## config.mk

```make
export PLATFORM = ihp-sg13g2
export DESIGN_NAME = pipelined_subtractor
export DESIGN_NICKNAME = d
export VERILOG_FILES = /design/src/rtl/pipelined_subtractor.sv
export SDC_FILE = /design/constraint.sdc
export NUM_CORES = 1
export LEC_CHECK = 0
export ABC_CLOCK_PERIOD_IN_PS = 2450
export BUFFER_PORTS_ARGS = -buffer_cell sg13g2_buf_2
export CORE_MARGIN = 24
export CORE_UTILIZATION = 50
export DETAILED_ROUTE_END_ITERATION = 7
export GPL_ROUTABILITY_DRIVEN = 1
export PLACE_DENSITY_LB_ADDON = 0.05
export SKIP_CTS_REPAIR_TIMING = 1
export SLEW_MARGIN = 40
export SYNTH_ARGS = -nofsm -noshare
export SYNTH_HDL_FRONTEND = slang
export SYNTH_SLANG_ARGS = --single-unit
```

## constraint.sdc

```tcl
create_clock -name clk -period 2.45 [get_ports clk]
set_input_delay 0.6125 -clock clk [delete_from_list [all_inputs] [get_ports clk]]
set_output_delay 0.6125 -clock clk [all_outputs]
set_load 0.01 [all_outputs]
```

## src/rtl/pipelined_subtractor.sv

```systemverilog
// pipelined_subtractor
//   Computes d = x - y - bin (mod 2^WIDTH) with a borrow chain split into
//   STAGE_W-bit chunks, one chunk per pipeline stage (NSTAGES = WIDTH/STAGE_W).
//   Stage k resolves bits [k*STAGE_W +: STAGE_W] using the borrow registered by
//   stage k-1. Every stage register holds the result chunks computed so far, the
//   operand chunks still to be consumed and the borrow out of its chunk.
//   All stages advance together when the output is empty or being taken.
//
// Ports
//   clk        clock, rising edge
//   rst        synchronous active-high reset
//   in_valid   operands valid
//   in_ready   block accepts operands (combinational, = ~out_valid | out_ready)
//   x, y, bin  minuend, subtrahend, borrow-in
//   out_valid  result valid (registered)
//   out_ready  consumer accepts result
//   d, bout    difference and borrow-out (registered)
//   ovf        signed overflow, only when PIPE_SUB_SIGNED_OVF_EN is defined
//
// Optional feature macro: PIPE_SUB_SIGNED_OVF_EN
module pipelined_subtractor #(
  parameter int WIDTH   = 32,
  parameter int STAGE_W = 8
) (
  input  logic             clk,
  input  logic             rst,
  input  logic             in_valid,
  output logic             in_ready,
  input  logic [WIDTH-1:0] x,
  input  logic [WIDTH-1:0] y,
  input  logic             bin,
  output logic             out_valid,
  input  logic             out_ready,
  output logic [WIDTH-1:0] d,
`ifdef PIPE_SUB_SIGNED_OVF_EN
  output logic             ovf,
`endif
  output logic             bout
);

  localparam int NSTAGES = WIDTH / STAGE_W;

  if ((WIDTH % STAGE_W) != 0) begin : g_bad_cfg
    $error("pipelined_subtractor: WIDTH must be a multiple of STAGE_W");
  end

  // Ripple full-subtractor over one chunk; returns {borrow_out, difference}.
  function automatic logic [STAGE_W:0] sub_chunk(input logic [STAGE_W-1:0] a,
                                                 input logic [STAGE_W-1:0] b,
                                                 input logic               bi);
    logic [STAGE_W-1:0] r;
    logic               c;
    r = '0;
    c = bi;
    for (int i = 0; i < STAGE_W; i++) begin
      r[i] = a[i] ^ b[i] ^ c;
      c    = (~a[i] & b[i]) | (~(a[i] ^ b[i]) & c);
    end
    return {c, r};
  endfunction

  logic adv;
  assign adv      = ~out_valid | out_ready;
  assign in_ready = adv;

  for (genvar k = 0; k < NSTAGES; k++) begin : g_stage
    localparam int DW = (k + 1) * STAGE_W;  // result bits known after this stage
    localparam int RW = WIDTH - DW;         // operand bits still pending

    logic               v_src;
    logic               b_src;
    logic [STAGE_W-1:0] x_c;
    logic [STAGE_W-1:0] y_c;
    logic [STAGE_W:0]   res;
    logic [DW-1:0]      d_nxt;
    logic               v_q;
    logic               b_q;
    logic [DW-1:0]      d_q;

    if (k == 0) begin : g_src
      assign v_src = in_valid;
      assign b_src = bin;
      assign x_c   = x[STAGE_W-1:0];
      assign y_c   = y[STAGE_W-1:0];
      assign d_nxt = res[STAGE_W-1:0];
    end else begin : g_src
      assign v_src = g_stage[k-1].v_q;
      assign b_src = g_stage[k-1].b_q;
      assign x_c   = g_stage[k-1].g_ops.x_q[STAGE_W-1:0];
      assign y_c   = g_stage[k-1].g_ops.y_q[STAGE_W-1:0];
      assign d_nxt = {res[STAGE_W-1:0], g_stage[k-1].d_q};
    end

    assign res = sub_chunk(x_c, y_c, b_src);

    // Data only loads with a valid token so inputs are sampled on transfers only.
    always_ff @(posedge clk) begin
      if (rst) begin
        v_q <= 1'b0;
        b_q <= 1'b0;
        d_q <= '0;
      end else if (adv) begin
        v_q <= v_src;
        if (v_src) begin
          b_q <= res[STAGE_W];
          d_q <= d_nxt;
        end
      end
    end

    if (RW > 0) begin : g_ops
      logic [RW-1:0] x_q;
      logic [RW-1:0] y_q;
      logic [RW-1:0] x_nxt;
      logic [RW-1:0] y_nxt;

      if (k == 0) begin : g_first
        assign x_nxt = x[WIDTH-1:STAGE_W];
        assign y_nxt = y[WIDTH-1:STAGE_W];
      end else begin : g_rest
        assign x_nxt = g_stage[k-1].g_ops.x_q[WIDTH-k*STAGE_W-1:STAGE_W];
        assign y_nxt = g_stage[k-1].g_ops.y_q[WIDTH-k*STAGE_W-1:STAGE_W];
      end

      always_ff @(posedge clk) begin
        if (rst) begin
          x_q <= '0;
          y_q <= '0;
        end else if (adv && v_src) begin
          x_q <= x_nxt;
          y_q <= y_nxt;
        end
      end
    end
  end

  assign out_valid = g_stage[NSTAGES-1].v_q;
  assign d         = g_stage[NSTAGES-1].d_q;
  assign bout      = g_stage[NSTAGES-1].b_q;

`ifdef PIPE_SUB_SIGNED_OVF_EN
  // The last stage works on the top chunk, so its chunk MSBs are the word MSBs.
  logic x_msb;
  logic y_msb;
  logic d_msb;
  assign x_msb = g_stage[NSTAGES-1].x_c[STAGE_W-1];
  assign y_msb = g_stage[NSTAGES-1].y_c[STAGE_W-1];
  assign d_msb = g_stage[NSTAGES-1].res[STAGE_W-1];

  always_ff @(posedge clk) begin
    if (rst) begin
      ovf <= 1'b0;
    end else if (adv && g_stage[NSTAGES-1].v_src) begin
      ovf <= (x_msb ^ y_msb) & (x_msb ^ d_msb);
    end
  end
`endif

endmodule

```

==> results.md, run 1 <==
* Status: complete, but fails checks
* Failing checks: fanout limit
* Clock Tree Root: buf_8
* Row count at 48
* CP arrival at 0.95 ns
* CTS Buf Count at 49
* Synth area leader: dfrbpq_1
* # DRC at 0
* Fin. Hold Viols at 0
* Minimum hold slack at 0.288 ns
* Share of cells above drive strength 1 at 12.0%
* Top FF cell, synth: dfrbpq_1
* Critical R2R Launch: g_stage[0].b_q
* Post-DP Area at 19300 sq um
* NumNets Final at 1534
* Worst hold path class: flop to flop
* Total grt overflow at 0
* Slowest-stage cell, CP: nor2b_2
* Tap Cells at 0
* Die Wd at 232 um
* Global placer's final weighted congestion at 0.516
* Sequential area share after synthesis at 53.1%
* Clk_skew at 0.00921 ns
* Die Area at 53900 sq um
* Detail Placement HPWL at 24700 um
* H-tree depth at 5
* Fmax at 0.640 GHz
* Die Ht at 232 um
* Max-fanout violation count at 1
* ANT cells at 0
* Area grow syn2layout at 23.1%
* Core Area at 33400 sq um
* Fin cells at 1471
* Cell variety after synth at 35
* Power Density at 362 nW/um^2
* Clock tree buffer depth at 3
* RSZ-0062 raised after global routing: false
* Setup violators final at 0
* Synth Area per Inst at 15.3 sq um
* Drt via density at 5.30
* Largest net degree at the start of global routing at 17
* Input/output buffers at 103
* I/O Pins at 104
* Critical path launch point: out_ready
* Total track usage at 7.76%
* Most frequent CP cell: buf_2
* CP max FO at 5
* Static Leak at 875 nW
* Crit. End Element: output pin
* Mapped cell area at 17000 sq um
* Worst vdd ir at 11.9 mV
* Vias in the first global route at 8613
* Worst Tran Pin Value at 0.279 ns
* Yosys top cell area share at 53.1%
* Drt wl/cell at 21.0 um
* Routed WL at 30900 um
* Wire length of the first global-routing pass at 50700 um
* Sink Count at 184
* Yosys reg bits at 184
* Starting DRT DRC Count at 305
* Largest stage delay on the critical path at 0.11 ns
* Number of antenna violations at the first check in global routing at 0
* Pins over their slew limit at 0
* Latest clock arrival within the worst-skew pair at 0.38 ns
* CP Launch Type: primary input
* Final ANT Viol Nets at 0
* Starting Density at 50.9%
* CP required at 1.84 ns
* Setup TNS Final at 0 ns
* Crit share post-route at 63.8%
* Tmin final at 1.56 ns
* CTS clock-pin slew for the worst setup and hold paths at 0.03 ns
* Max_slew headroom at 88.9%
* Placed Cells at 1414
* CTS tree: done
* Beginning of the worst hold path: g_stage[2].d_q[8]
* Gate Count Post-Synth at 1109
* Synth top cells by count: nand2_1 (349), a21oi_1 (193), dfrbpq_1 (184), buf_1 (60), nor2_1 (44)
* Syn. warnings at 1
* Max_cap viols at 0
* Pre-antenna DRT Iters at 4
* Critical Path, Cell by Cell: buf_2 > nor2b_2 > inv_2 > buf_2
* Post-Layout Inst Area at 20900 sq um
* Synth top area cells: dfrbpq_1 (53%), nand2_1 (15%), a21oi_1 (10%), buf_1 (2.6%), xnor2_1 (2.3%)
* Detailed-route via count at 7799
* Top-count cell post-synth: nand2_1
* Critical Setup Path Class: primary input to output pin
-- layout by cell type (no fill, tap or decap), types with 2 or more instances in the layout --
master | synthesis | final
nor2b_2 | 6 | 6
a22oi_1 | 4 | 4
a21oi_1 | 193 | 193
nor4_1 | 6 | 6
nand2b_2 | 5 | 5
and4_1 | 3 | 3
tiehi | 1 | 184
buf_16 | 0 | 16
nand4_1 | 19 | 19
nand2b_1 | 39 | 39
nand3_1 | 16 | 16
nor3_1 | 21 | 21
xor2_1 | 9 | 9
a221oi_1 | 2 | 2
dfrbpq_1 | 184 | 184
nand3b_1 | 3 | 3
nor2b_1 | 23 | 23
inv_1 | 22 | 30
and2_1 | 10 | 10
buf_2 | 10 | 113
nand2_1 | 349 | 349
o21ai_1 | 24 | 24
xnor2_1 | 27 | 27
or2_1 | 7 | 7
mux2_1 | 6 | 6
nor2_1 | 44 | 44
a21o_1 | 5 | 5
buf_1 | 60 | 83
buf_8 | 1 | 34
-- area by class of cell --
class                      count  area (sq um)
fill                        1791         12500
sequential                   184          9010
multi-input combinational    826          7220
timing repair buffer         197          1650
clock buffer                  49          1500
tie                          184          1340
inverter                      23           127
clock inverter                 8          43.5
-- sequential cells by signal (all words and copies together) (netlist names) --
| name | count |
|---|---|
| g_stage.d_q | 48 |
| g_stage.g_ops.x_q | 48 |
| g_stage.g_ops.y_q | 48 |
| d | 32 |
| g_stage.b_q | 3 |
| g_stage.v_q | 3 |
| bout | 1 |
| out_valid | 1 |
-- kinds of logic after synthesis --
logic type	synth area share [%]
AO/OA/AOI/OAI	12.5
XOR/XNOR	3.08
AND/OR/NAND/NOR	26.3
multiplexers	0.641
flip-flops	53.1
buffers and inverters	4.33
other	0.0428
-- through the flow --
step	total power [mW]	worst slack [ns]	util [%]
global placement	4.69	0.646	58.0
finish	7.56	0.887	62.6
detailed placement	4.69	0.598	58.0
CTS	7.59	0.870	62.6
floorplan	4.56	0.939	-
global route	7.78	0.782	62.6
-- per-layer routing --
metal	GRT usage, %	part of all wire (%)	wire (um)	vias up
Metal1	-	-	-	4328
Metal2	17.5	50	15500	3416
Metal3	13.9	49	15100	55
Metal4	0	0.74	228	0
Metal5	0	0	0	-
-- worst max-delay path, delay by kind of cell --
family / cells / cell delay [ns]
simple gates: 1 / 0.11
buf+inv: 3 / 0.24
-- power breakdown --
| part | switching [mW] | internal (mW) | total [mW] |
|---|---|---|---|
| clock network | 0.949 | 1.95 | 2.90 |
| registers | 0.0466 | 4.19 | 4.24 |
| logic | 0.252 | 0.174 | 0.426 |
| total | 1.25 | 6.31 | 7.56 |
-- path summary, 6_finish.rpt --
check | end | slack [ns] | depth (start not counted)
setup / recovery | in_ready | 0.89 | 4
hold / removal | d[8] | 0.29 | 2
setup reg to reg | g_stage[1].d_q[15] | 0.94 | 7
hold reg to reg | d[8] | 0.29 | 2
Power figures use the tool's default switching activity.
==> inputs of run 2 (changes only) <==
--- a/config.mk
+++ b/config.mk
@@ -5,7 +5,7 @@
 export SDC_FILE = /design/constraint.sdc
 export NUM_CORES = 1
 export LEC_CHECK = 0
-export ABC_CLOCK_PERIOD_IN_PS = 2450
+export ABC_CLOCK_PERIOD_IN_PS = 1300
 export BUFFER_PORTS_ARGS = -buffer_cell sg13g2_buf_2
 export CORE_MARGIN = 24
 export CORE_UTILIZATION = 50
==> constraint.sdc (replaced) <==
create_clock -name clk -period 1.3 [get_ports clk]
set_input_delay 0.325 -clock clk [delete_from_list [all_inputs] [get_ports clk]]
set_output_delay 0.325 -clock clk [all_outputs]
set_load 0.01 [all_outputs]
==> results.md, run 2 (same netlist as run 1, synthesis figures left out) <==
* Latest clock arrival within the worst-skew pair at 0.38 ns (about the same)
* Worst vdd ir at 25.5 mV (+110%)
* Drt via density at 5.17 (-2.4%)
* Clock Tree Root: buf_8
* End-of-flow core utilization at 64.8% (+2.1 points)
* CTS Buf Count at 49 (unchanged)
* Die Ht at 232 um (unchanged)
* Clk_skew at 0.00658 ns (-0.00263 ns)
* Total grt overflow at 0 (unchanged)
* Detailed-route via count at 7881 (+1.1%)
* Routed WL at 31400 um (+1.8%)
* CP required at 1.56 ns (-0.28 ns)
* Largest net degree at the start of global routing at 17 (unchanged)
* Commonest non-fill, non-tap cell in the layout: nand2_1
* Fin. Hold Viols at 0 (unchanged)
* Power Density at 664 nW/um^2 (+84%)
* Pins over their slew limit at 0 (unchanged)
* Global placer's final weighted congestion at 0.511 (-0.83%)
* Register-to-register setup slack at 0.003 ns (-0.94 ns)
* Row count at 48 (unchanged)
* Slowest-stage cell, CP: dfrbpq_2
* CP Launch Type: flop
* Core Area at 33400 sq um (unchanged)
* Die Wd at 232 um (unchanged)
* Hold-critical path depth at 3 (+1)
* Reg-to-reg endpoint: g_stage[1].d_q[15]
* Hold Crit Endpoint: g_stage[0].g_ops.x_q[10]
* Max_cap viols at 0 (unchanged)
* Largest stage delay on the critical path at 0.19 ns (+0.08 ns)
* Max_slew headroom at 91.6% (+2.7 points)
* Clock tree buffer depth at 3 (unchanged)
* Most frequent CP cell: nand4_1
* Drt wl/cell at 20.6 um (-1.6%)
* CP arrival at 1.56 ns (+0.61 ns)
* Commonest non-fill, non-tap cells in the layout: nand2_1 (349), a21oi_1 (192), tiehi (184)
* Status: complete, but fails checks
* Vias in the first global route at 8595 (-0.21%)
* Pre-antenna DRT Iters at 4 (unchanged)
* Placed Cells at 1457 (+3.0%)
* Detail Placement HPWL at 24900 um (+0.76%)
* Fmax at 0.771 GHz
* Critical Path, Cell by Cell: nand2b_1 > nand4_1 > a22oi_1 > nand4_1 > nand4_1 > mux2_1 > nand2b_1
* Pwr Total at 14.3 mW (+90%)
* Failing checks: fanout limit
* Sink Count at 184 (unchanged)
* Minimum hold slack at 0.118 ns (-0.170 ns)
* Final ANT Viol Nets at 0 (unchanged)
* Starting DRT DRC Count at 294 (-3.6%)
* Number of antenna violations at the first check in global routing at 0 (unchanged)
* ANT cells at 0 (unchanged)
* Total track usage at 7.77% (about the same)
* Share of cells above drive strength 1 at 14.8% (+2.8 points)
* CTS clock-pin slew for the worst setup and hold paths at 0.03 ns (about the same)
* # DRC at 0 (unchanged)
* Fin cells at 1523 (+3.5%)
* Setup violators final at 0 (unchanged)
* Worst Tran Pin Value at 0.211 ns (-0.0678 ns)
* Worst hold path class: primary input to flop
* Max-fanout violation count at 1 (unchanged)
* Critical R2R Launch: g_stage[0].g_ops.y_q[1]
* H-tree depth at 5 (unchanged)
* Top Registers: g_stage.d_q x48, g_stage.g_ops.x_q x48, g_stage.g_ops.y_q x48
* Area grow syn2layout at 27.3%
* Wire length of the first global-routing pass at 50300 um (-0.79%)
* Starting Density at 50.9% (unchanged)
* NumNets Final at 1586 (+3.4%)
* Crit. End Element: flop
* Input/output buffers at 103 (unchanged)
* RSZ-0062 raised after global routing: true
* Static Leak at 839 nW (-4.1%)
* Crit share post-route at 99.8%
* Tap Cells at 0 (unchanged)
* Die Area at 53900 sq um (unchanged)
* Tmin final at 1.30 ns
* CP max FO at 3 (-2)
* Critical Setup Path Class: flop to flop
* R2R depth at 7 (unchanged)
* CTS tree: done
* I/O Pins at 104 (unchanged)
* Beginning of the worst hold path: x[18]
## run 2: layer usage
layer / vias up / track usage [%] / wire length, um / part of all wire [%]
Metal5: - / 0 / 0 / 0
Metal3: 55 / 13.6 / 15000 / 48
Metal4: 0 / 0 / 283 / 0.90
Metal2: 3395 / 17.8 / 16200 / 51
Metal1: 4431 / - / - / -
## run 2: where the power goes
part | switching (mW) | internal [mW]
Clock | 1.79 | 3.67
Sequential | 0.0845 | 7.90
Combinational | 0.500 | 0.398
## run 2: layout make-up
cell class,count,area [sq um]
timing repair buffer,249,2330
tie,184,1340
multi-input combinational,826,7230
clock inverter,8,43.5
inverter,23,131
fill,1766,11800
clock buffer,49,1500
sequential,184,9030
## run 2: worst max-delay path by stage
stage	from	to	slack (ns)
final	g_stage[0].g_ops.y_q[1]	g_stage[1].d_q[15]	0.003
after global routing	g_stage[0].g_ops.y_q[1]	g_stage[1].d_q[15]	-0.11
after CTS	out_valid	in_ready	-0.05
after detailed placement	y[0]	g_stage[0].d_q[6]	-0.12
after global placement	y[0]	g_stage[0].d_q[6]	-0.07
after floorplan	y[1]	g_stage[0].d_q[6]	0.08
## run 2: worst max-delay path, delay by kind of cell, from the launching register on
kind               cells  cell delay, ns
AOI/OAI and AO/OA      1            0.19
DFF                    1            0.19
muxes                  1            0.17
and+or+nand+nor        5            0.63
## run 2: per-stage QoR
step / cell area (sq um) / setup TNS, ns / setup WS [ns]
6_report: 21600 / 0 / 0.00291
5_1_grt: 21600 / -0.309 / -0.106
4_1_cts: 21500 / -0.0554 / -0.0495
3_5_place_dp: 19900 / -0.372 / -0.119
3_3_place_gp: 19900 / -0.231 / -0.0728
2_1_floorplan: 18300 / 0 / 0.0768
==> inputs of run 3 (changes only) <==
--- a/config.mk
+++ b/config.mk
@@ -11,6 +11,7 @@
 export CORE_UTILIZATION = 50
 export DETAILED_ROUTE_END_ITERATION = 7
 export GPL_ROUTABILITY_DRIVEN = 1
+export GPL_TIMING_DRIVEN = 0
 export PLACE_DENSITY_LB_ADDON = 0.05
 export SKIP_CTS_REPAIR_TIMING = 1
 export SLEW_MARGIN = 40
==> constraint.sdc (replaced) <==
create_clock -name clk -period 1.3 [get_ports clk]
set_input_delay 0.195 -clock clk [delete_from_list [all_inputs] [get_ports clk]]
set_output_delay 0.195 -clock clk [all_outputs]
set_load 0.01 [all_outputs]
==> results.md, run 3 (same netlist as run 1, synthesis figures left out) <==
* Fin cells at 1574 (+3.3%)
* CP Launch Type: flop
* Drt via density at 5.37 (+3.8%)
* Commonest non-fill, non-tap cell in the layout: nand2_1
* Tap Cells at 0 (unchanged)
* Routed Metal3 length at 16200 um (+8.3%)
* Die Wd at 232 um (unchanged)
* Top Registers: g_stage.d_q x48, g_stage.g_ops.x_q x48, g_stage.g_ops.y_q x48
* CTS Buf Count at 49 (unchanged)
* Commonest non-fill, non-tap cells in the layout: nand2_1 (344), a21oi_1 (188), tiehi (184)
* Metal4 Wirelength at 884 um (+210%)
* CP endpoint: g_stage[1].b_q
* Wire length of the first global-routing pass at 56100 um (+11%)
* Fill cells at 1661 (-5.9%)
* ANT cells at 0 (unchanged)
* Max_cap viols at 0 (unchanged)
* Setup violators final at 5 (+5)
* Core Area at 33400 sq um (unchanged)
* Number of antenna violations at the first check in global routing at 0 (unchanged)
* Post-DP Area at 19600 sq um (-1.5%)
* Input/output buffers at 101 (-1.9%)
* Critical path launch point: g_stage[0].g_ops.y_q[1]
* Die Ht at 232 um (unchanged)
* Clock Tree Root: buf_8
* Worst Tran Pin Value at 0.275 ns (+0.0639 ns)
* I/O Pins at 104 (unchanged)
* Worst vdd ir at 30.1 mV (+18%)
* Starting DRT DRC Count at 449 (+53%)
* H-tree depth at 5 (unchanged)
* Starting Density at 50.9% (unchanged)
* Fin. Hold Viols at 0 (unchanged)
* Clk_skew at 0.00587 ns (-0.000708 ns)
* Critical Setup Path Class: flop to flop
* Max_slew headroom at 89.0% (-2.5 points)
* R2R depth at 9 (+2)
* Placed Cells at 1451 (-0.41%)
* Post-place setup slack at -0.563 ns (-0.443 ns)
* Die Area at 53900 sq um (unchanged)
* Row count at 48 (unchanged)
* CTS clock-pin slew for the worst setup and hold paths at 0.03 ns (about the same)
* Critical R2R Launch: g_stage[0].g_ops.y_q[1]
* Power Density at 644 nW/um^2 (-3.0%)
* Post-Layout Inst Area at 22600 sq um (+4.8%)
* Crit share post-route at 103% (+3.0 points)
* Detail Placement HPWL at 29100 um (+17%)
* Pins over their slew limit at 0 (unchanged)
* Reg-to-reg endpoint: g_stage[1].b_q
* Tmin final at 1.34 ns (+0.0386 ns)
* Setup TNS Final at -0.146 ns (-0.146 ns)
* CP max FO at 4 (+1)
* Max-fanout violation count at 1 (unchanged)
* CP arrival at 1.59 ns (+0.03 ns)
* Static Leak at 812 nW (-3.2%)
* Sink Count at 184 (unchanged)
* Crit. End Element: flop
* Detailed-route via count at 8457 (+7.3%)
* Routed WL at 37600 um (+20%)
* Global placer's final weighted congestion at 0.515 (+0.68%)
* CP required at 1.55 ns (about the same)
* Total track usage at 8.96% (+1.2 points)
* End-of-flow core utilization at 67.8% (+3.1 points)
* NumNets Final at 1637 (+3.2%)
* RSZ-0062 raised after global routing: true
* Total grt overflow at 0 (unchanged)
* Clock tree buffer depth at 3 (unchanged)
* Register-to-register setup slack at -0.04 ns (-0.04 ns)
* Drt wl/cell at 23.9 um (+16%)
* Share of cells above drive strength 1 at 16.7% (+1.9 points)
* Fmax at 0.749 GHz (-2.9%)
* Latest clock arrival within the worst-skew pair at 0.38 ns (about the same)
* Status: complete, but fails checks
* Largest net degree at the start of global routing at 17 (unchanged)
* Area grow syn2layout at 33.3%
* Final ANT Viol Nets at 0 (unchanged)
* Failing checks: fanout limit, setup timing
* CTS tree: done
* Fin worst setup slack at -0.0357 ns (-0.0386 ns)
* Pre-antenna DRT Iters at 4 (unchanged)
* # DRC at 0 (unchanged)
* Worst hold path class: primary input to flop
* Vias in the first global route at 8649 (+0.63%)
* Metal2 WL at 20500 um (+27%)
## run 3: changes by cell type in the layout (fill, tap and decap cells not counted), moves of 4 or more
cell           previous run  this run
buf_2                   128       134
buf_1                    99        84
a21oi_1                 192       188
buf_4                     8        18
a21oi_2                   2         6
buf_8                    47        53
nand2_1                 349       344
dlygate4sd3_1             0        44
nand2_2                   0         5
## run 3: through the flow
step	hold WS [ns]	power, mW
3_5_place_dp	0.286	8.93
5_1_grt	-0.00925	15.0
2_1_floorplan	0.271	8.60
3_3_place_gp	0.281	8.86
6_report	0.000184	14.6
4_1_cts	-0.0311	14.4
## run 3: power breakdown
group | internal [mW] | switching [mW] | total (mW)
clock | 3.67 | 1.81 | 5.48
combinational | 0.509 | 0.591 | 1.10
sequential | 7.90 | 0.0827 | 7.98
## run 3: area by class of cell
class / count / area [sq um] / share of cell area (%)
Buffer: 71 / 733 / 3.24
Clock buffer: 49 / 1500 / 6.65
Clock inverter: 8 / 43.5 / 0.192
Inverter: 23 / 129 / 0.569
Multi-Input combinational cell: 826 / 7310 / 32.3
Sequential cell: 184 / 9030 / 39.9
Tie cell: 184 / 1340 / 5.90
Timing Repair Buffer: 229 / 2540 / 11.2
## run 3: per-layer routing
| metal | part of all wire (%) | GRT usage (%) | vias up |
|---|---|---|---|
| Metal5 | 0 | 0 | - |
| Metal4 | 2.3 | 0 | 0 |
| Metal3 | 43 | 14.4 | 120 |
| Metal2 | 55 | 22.2 | 3805 |
| Metal1 | - | - | 4532 |
## run 3: worst max-delay path, cell delays in order, from the launching register on
cell and delay, ns:
dfrbpq_2 0.20, nand2b_2 0.10, nand4_1 0.14, buf_4 0.12, a22oi_1 0.13, nand4_1 0.18
nand4_1 0.11, buf_1 0.10, nand3_1 0.08, a21oi_1 0.07
## run 3: worst min-delay path by stage
stage	to	cells past startpoint	startpoint	slack, ns
2_1_floorplan	g_stage[1].d_q[5]	2	g_stage[0].d_q[5]	0.27
3_3_place_gp	g_stage[1].g_ops.x_q[15]	2	g_stage[0].g_ops.x_q[23]	0.28
3_5_place_dp	g_stage[1].g_ops.x_q[1]	2	g_stage[0].g_ops.x_q[9]	0.29
4_1_cts	g_stage[0].g_ops.y_q[0]	3	y[8]	-0.03
5_1_grt	g_stage[0].g_ops.x_q[15]	3	x[23]	-0.009
6_report	g_stage[0].g_ops.y_q[14]	3	y[22]	0.0002
